$ cat src/rtl/reg_file_pkg.sv
// reg_file_pkg: shared register-file widths, zero-register index and datapath typedefs
package reg_file_pkg;
  localparam int DATA_WIDTH = 32;
  localparam int REG_ADDR_WIDTH = 5;
  localparam int NUM_REGS = 32;
  localparam logic [REG_ADDR_WIDTH-1:0] ZERO_REG = 5'd0;
  typedef logic [REG_ADDR_WIDTH-1:0] reg_addr_t;
  typedef logic [DATA_WIDTH-1:0] word_t;
endpackage

$ cat src/rtl/reg_file_read_port.sv
// reg_file_read_port: combinational read mux with zero-register forcing and optional write bypass
module reg_file_read_port #(
  parameter int DATA_WIDTH = reg_file_pkg::DATA_WIDTH,
  parameter int ADDR_WIDTH = reg_file_pkg::REG_ADDR_WIDTH,
  parameter bit WRITE_BYPASS = 1'b0
) (
  input  logic [DATA_WIDTH-1:0] regs [2**ADDR_WIDTH],
  input  logic [ADDR_WIDTH-1:0] addr,
  input  logic                  reset,
  input  logic                  write_en,
  input  logic [ADDR_WIDTH-1:0] write_reg,
  input  logic [DATA_WIDTH-1:0] write_data,
  output logic [DATA_WIDTH-1:0] data
);
  import reg_file_pkg::*;
  logic hit;
  assign hit = WRITE_BYPASS && write_en && !reset && addr == write_reg;
  assign data = (addr == ADDR_WIDTH'(ZERO_REG)) ? '0 : hit ? write_data : regs[addr];
endmodule

$ cat src/rtl/reg_file.sv
// reg_file: 32x32 MIPS register file, two async read ports, one sync write port, r0 hardwired to zero
module reg_file #(
  parameter int DATA_WIDTH = reg_file_pkg::DATA_WIDTH,
  parameter int ADDR_WIDTH = reg_file_pkg::REG_ADDR_WIDTH,
  parameter bit WRITE_BYPASS = 1'b0
) (
  input  logic                  clk,
  input  logic                  reset,
  output logic [DATA_WIDTH-1:0] read_data_1,
  output logic [DATA_WIDTH-1:0] read_data_2,
  input  logic [ADDR_WIDTH-1:0] read_reg_1,
  input  logic [ADDR_WIDTH-1:0] read_reg_2,
  input  logic                  write_en,
  input  logic [ADDR_WIDTH-1:0] write_reg,
  input  logic [DATA_WIDTH-1:0] write_data
);
  import reg_file_pkg::*;
  logic [DATA_WIDTH-1:0] regs [2**ADDR_WIDTH];
  always_ff @(posedge clk) begin
    if (reset) regs <= '{default: '0};
    else if (write_en && write_reg != ADDR_WIDTH'(ZERO_REG)) regs[write_reg] <= write_data;
  end
  reg_file_read_port #(.DATA_WIDTH(DATA_WIDTH), .ADDR_WIDTH(ADDR_WIDTH), .WRITE_BYPASS(WRITE_BYPASS)) port_1 (
    .regs(regs), .addr(read_reg_1), .reset(reset), .write_en(write_en),
    .write_reg(write_reg), .write_data(write_data), .data(read_data_1)
  );
  reg_file_read_port #(.DATA_WIDTH(DATA_WIDTH), .ADDR_WIDTH(ADDR_WIDTH), .WRITE_BYPASS(WRITE_BYPASS)) port_2 (
    .regs(regs), .addr(read_reg_2), .reset(reset), .write_en(write_en),
    .write_reg(write_reg), .write_data(write_data), .data(read_data_2)
  );
endmodule

$ cat config.mk
export PLATFORM = ihp-sg13g2
export DESIGN_NAME = reg_file
export DESIGN_NICKNAME = d
export VERILOG_FILES = /design/src/rtl/reg_file_pkg.sv /design/src/rtl/reg_file_read_port.sv /design/src/rtl/reg_file.sv
export SDC_FILE = /design/constraint.sdc
export NUM_CORES = 2
export LEC_CHECK = 0
export BUFFER_PORTS_ARGS = -buffer_cell sg13g2_buf_1
export CELL_PAD_IN_SITES_DETAIL_PLACEMENT = 1
export CELL_PAD_IN_SITES_GLOBAL_PLACEMENT = 2
export CORE_UTILIZATION = 41
export CTS_CLUSTER_DIAMETER = 150
export CTS_CLUSTER_SIZE = 5
export DETAILED_ROUTE_END_ITERATION = 8
export PLACE_DENSITY = 0.82
export SLEW_MARGIN = 10
export SYNTH_ARGS = -nofsm -noshare
export SYNTH_HDL_FRONTEND = slang
export SYNTH_SLANG_ARGS = --single-unit
$ cat constraint.sdc
create_clock -name clk -period 1.12 [get_ports clk]
set_clock_uncertainty 0.1 [all_clocks]
set_input_delay 0.112 -clock clk [delete_from_list [all_inputs] [get_ports clk]]
set_output_delay 0.112 -clock clk [all_outputs]
set_load 0.05 [all_outputs]
; ---- Yosys cells after proc, flatten, opt, wreduce, memory -nomap -nowiden
; Cells that the tools add are included.
[word_totals]
ff_bits = 1024
wordCells = 55
out_inout_bits = 64
[classes]
magnitude_cmp = 4
n_reduce_logical = 5
mux = 11
bitwise_logic = 3
[ops]
columns = op, count
row1 = 1024-bit bitwise mux, 1
row2 = 32-bit binary-select mux with 5-bit select, 2
row3 = 32-bit 2-to-1 mux, 7
row4 = 32-bit demux with 5-bit select, 1
row5 = "6-bit greater-or-equal comparator, second input constant", 3
row6 = 5-bit NOT with 6-bit output, 3
row7 = 5-bit logical NOT, 2
row8 = "6-bit by 1-bit < comparator with 1-bit output, second input constant", 1
row9 = 5-bit nonzero test, 1
row10 = 1-bit logical AND, 2

; ---- Longest topological paths before layout
[depth]
depth_word = 6
mapped_depth = 10
ltp_nobuf = 5

; ---- Hierarchy
; A second synthesis with hierarchy kept.
[hier_totals]
hier_cells = 4695
area_unflattened_um2 = 113484.4
[by_module_without_submodules]
columns = mod, seq_area_each_um2, instances, area_each_um2, cells_each
row1 = reg_file, 48596.9, 1, 82961.6, 3431
row2 = reg_file_read_port, 0.0, 2, 15261.4, 632

; ---- Worst setup path after synthesis
; OpenSTA, ideal clock, no wires.
[synth_path]
path_type = input-to-output
start = input port read_reg_1[0]
end = output port read_data_1[24]
n_path_buf = 3
t_arrival_ps = 1357
t_required_ps = 908
stages = 8
setup_slack_ps = -449
cell_sequence = buf_16 buf_16 buf_16 mux4_1 nor2_1 a21oi_1 nor4_1 nor4_1
[synth_via]
elab_chain_cells = 5
word_cells_on_any_way = 6
classes_between = mux (4) / bitwise (1) / reduce/logical (1)
[synth_rtl]
columns = item, line_no
row1 = from (decl), reg_file.sv:11  ; input logic [ADDR_WIDTH-1:0] read_reg_1,
row2 = 5-bit NOT with 6-bit output (implied by the code), reg_file_read_port.sv:18  ; assign data = (addr == ADDR_WIDTH'(ZERO_REG)) ? '0 : hit ? write_data : regs[addr];
row3 = 32-bit binary-select mux with 5-bit select, reg_file_read_port.sv:18
row4 = 32-bit 2-to-1 mux (implied by the code) (2 in series), reg_file_read_port.sv:18
row5 = 32-bit 2-to-1 mux *, reg_file_read_port.sv:18
row6 = to (decl), reg_file.sv:9  ; output logic [DATA_WIDTH-1:0] read_data_1,
; Mark *: on every way between the ends. The rest lies on a longest branch, timed or not. The select of a mux whose other input is x is not followed.

; ---- Worst setup path in the final report
[layout_path]
start = input port read_reg_1[2]
end = output port read_data_1[31]
; Same word-level chain as after synthesis.

==> impl_metrics.py <==
metrics = {
    "timing": {
        "min_period_over_period": 1.83,
        "drv_slew": 0,
        "slew_headroom": 0.792,
        "tightest_slew_ns": 0.522,
        "hold_viol_final": 0,
        "clock.fmax_mhz": 489,
        "finalSetupViolations": 119,
        "rsz0062_at_grt": "true",
        "fin_ws_ns": -0.924,
        "fin_setup_tns_ns": -42.41,
        "fin_crit_ns": 2.04,
        "drv_fanout": 1,
    },
    "final_layout": {
        "fillers": 17513,
        "finish.utilization": 0.550,
        "largest_reg_flops": 992,
        "seqCellArea_um2": 48800,
        "area_growth_pct": 33.4,
        "multi_input_area_um2": 51300,
        "final_cell_mix": "nand2_1, buf_1, a21oi_1",
        "mostFrequentLayoutCell": "nand2_1",
        "layout.nets": 9056,
        "top_regs": "regs x992",
        "top_register": "regs",
        "drive_gt1_frac": 0.190,
    },
    "min_path": {
        "hold_class": "input port to flop",
        "hold_start": "write_reg[1]",
        "holdPathStages": 6,
        "hold_path_end": "regs[955]",
    },
    "routing": {
        "ant_nets": 0,
        "drt_iter0_drc": 4299,
        "dr.pass1.iters": 5,
        "wl_per_cell_um": 42.3,
        "wl_um": 382000,
        "vias_per_cell": 6.45,
        "drc": 0,
        "via_count": 58163,
    },
    "logic_synthesis": {
        "synth_seq_area_share": 0.431,
        "synth.top_cell.area_share": 0.431,
        "synth_warnings": 1,
        "synth-seq-cells": 992,
        "synth.distinct_cells": 34,
        "netlist_top_cells_area": "dfrbpq_1, nand2_1, mux4_1",
        "postSynthAreaPerCell_um2": 18.3,
        "yosys_most_used_dff": "dfrbpq_1",
        "yosys.area.top_type": "dfrbpq_1",
        "syn_inst": 6160,
        "synthesis.area_um2": 113000,
    },
    "clocking": {
        "cts_tree": "built",
        "clock_latency_ns": 0.43,
        "clk_path_buf_depth": 4,
        "path_clk_slew_ns": 0.02,
        "tritoncts.num_buffers": 248,
        "htree_levels": 5,
        "cts_num_sinks": 992,
        "cts-root-buf": "buf_16",
    },
    "setup_path": {
        "worstPathMaxFanout": 8,
        "ff2ff_path_depth": 5,
        "reg2reg_from": "regs[848]",
        "end_kind": "output port",
        "critPathTopFamily": "buffers and inverters",
        "crit_path_start": "read_reg_1[2]",
        "crit_chain": "buf_2, buf_8, buf_8, inv_2, buf_8, buf_2, a21oi_1, o21ai_1, nor4_2, buf_4, a221oi_1, buf_8",
        "critical_path_class": "input port to output port",
        "setup.worst_path.start_class": "input port",
        "r2r_slack_ns": 0.34,
        "worstPathRequired_ns": 0.91,
        "critical_path.max_stage_delay_ns": 0.36,
        "worst-path-stages": 12,
        "slowest_stage": "nor4_2",
        "r2r-end": "regs[848]",
        "cp.arrival_ns": 1.83,
        "crit_buf_inv": 8,
        "crit_top_cell": "buf_8",
    },
    "floorplan": {
        "die_w_um": 559,
        "tap_cells": 0,
        "die-area_um2": 313000,
        "num_io_pins": 114,
        "die_h_um": 559,
        "start_util": 0.413,
        "rows": 138,
        "core_um2": 273000,
    },
    "flow_run": {
        "drv_cap": 0,
    },
    "global_route": {
        "antenna_found_initial": 6,
        "grt_pass1_vias": 57917,
        "grtUsagemetal4": 0.0107,
        "grt_pass1_wl_um": 533000,
        "grtUsagemetal3": 0.250,
        "grt_max_degree": 17,
        "track_usage": 0.154,
        "top_usage_layer": "Metal2",
        "grt_use_metal2": 0.364,
        "overflow": 0,
    },
    "run_status": {
        "status": "complete, but fails checks",
        "violations": "max-fanout violations, negative setup slack",
    },
    "power": {
        "peakVddDrop_uv": 24600,
        "power_density_nw_per_um2": 693,
        "p_total_w": 0.104,
        "power_leakage_nw": 8000,
    },
    "placement": {
        "io_buffers": 113,
        "dpl_worst_slack_ns": -1.37,
        "dp_hpwl_um": 294000,
        "gp_congestion": 0.521,
    },
}
==> worst max path at each step <==
stage | to | slack, ns
after floorplan | read_data_2[5] | -0.32
after global placement | read_data_1[25] | -1.35
after detailed placement | read_data_1[25] | -1.37
after CTS | read_data_1[16] | -1.07
after global routing | read_data_1[16] | -1.17
final | read_data_1[31] | -0.92
==> layout make-up <==
class,count,share of cell area
Tie cell,992,0.0479
Clock buffer,255,0.0769
Antenna cell,1,0.0000362
Inverter,35,0.00133
Timing Repair Buffer,2342,0.208
Multi-Input combinational cell,4395,0.341
Sequential cell,992,0.325
Clock inverter,2,0.0000845
==> metal layers <==
metal / part of all wire / up-vias / wire length, um
Metal3: 0.45 / 2313 / 171000
Metal1: - / 27297 / -
Metal5: 0.0011 / - / 422
Metal2: 0.49 / 28498 / 189000
Metal4: 0.057 / 55 / 21600
==> synth_stat cells (3+ instances only) <==
library cell  number
nand2_1         2075
a21oi_1         1035
dfrbpq_1         992
mux4_1           393
buf_8            243
mux2_1           240
buf_1            147
buf_2            147
buf_4            130
a22oi_1          104
o21ai_1           85
a221oi_1          72
buf_16            70
nand2b_1          51
nand3_1           48
nor2_1            47
a21oi_2           46
and2_1            43
or2_1             37
inv_1             32
nor2_2            30
nor2b_1           20
nand4_1           17
nor4_1            16
nor3_1            12
nor2b_2            8
nor4_2             5
inv_2              3
nand2b_2           3
nand3b_1           3
nor3_2             3
==> where the power goes <==
group / internal (W) / total [W] / switching (W)
logic: 0.00406 / 0.00835 / 0.00430
registers: 0.0484 / 0.0485 / 0.000117
clock network: 0.0330 / 0.0473 / 0.0143
total: 0.0855 / 0.104 / 0.0187
==> tightest hold or removal path: stages <==
cell and delay (ns):
buf_1 0.11, buf_1 0.10, nand3_1 0.06, buf_4 0.14
nand2_1 0.07, a21oi_1 0.07
==> repair_timing <==
item                                    4_1_cts  5_1_grt
hold buffers                                 33        1
setup buffers                                30       17
endpoints found under the setup margin       64      211
hold endpoints to repair                    806       24
pin swaps                                   106       71
gates resized for setup                     191       82
==> logic make-up (layout without fill, tap and decap cells) <==
| group | count (synthesis) | after routing | share of synthesized area |
|---|---|---|---|
| other cells | 1 | 993 | 0.0000644 |
| compound gates | 1342 | 1342 | 0.115 |
| flops | 992 | 992 | 0.431 |
| buf+inv | 772 | 2634 | 0.119 |
| simple gates | 2420 | 2420 | 0.163 |
| mux | 633 | 633 | 0.172 |
==> through the flow <==
step           cell area [um2]  hold slack [ns]  cells
6_report                150000            0.192   9014
5_1_grt                 150000           0.0615   9014
4_1_cts                 150000           0.0624   8998
3_5_place_dp            137000            0.202   8682
3_3_place_gp            137000            0.194   8678
2_1_floorplan           121000            0.185   7151
(Power assumes the default switching activity.)
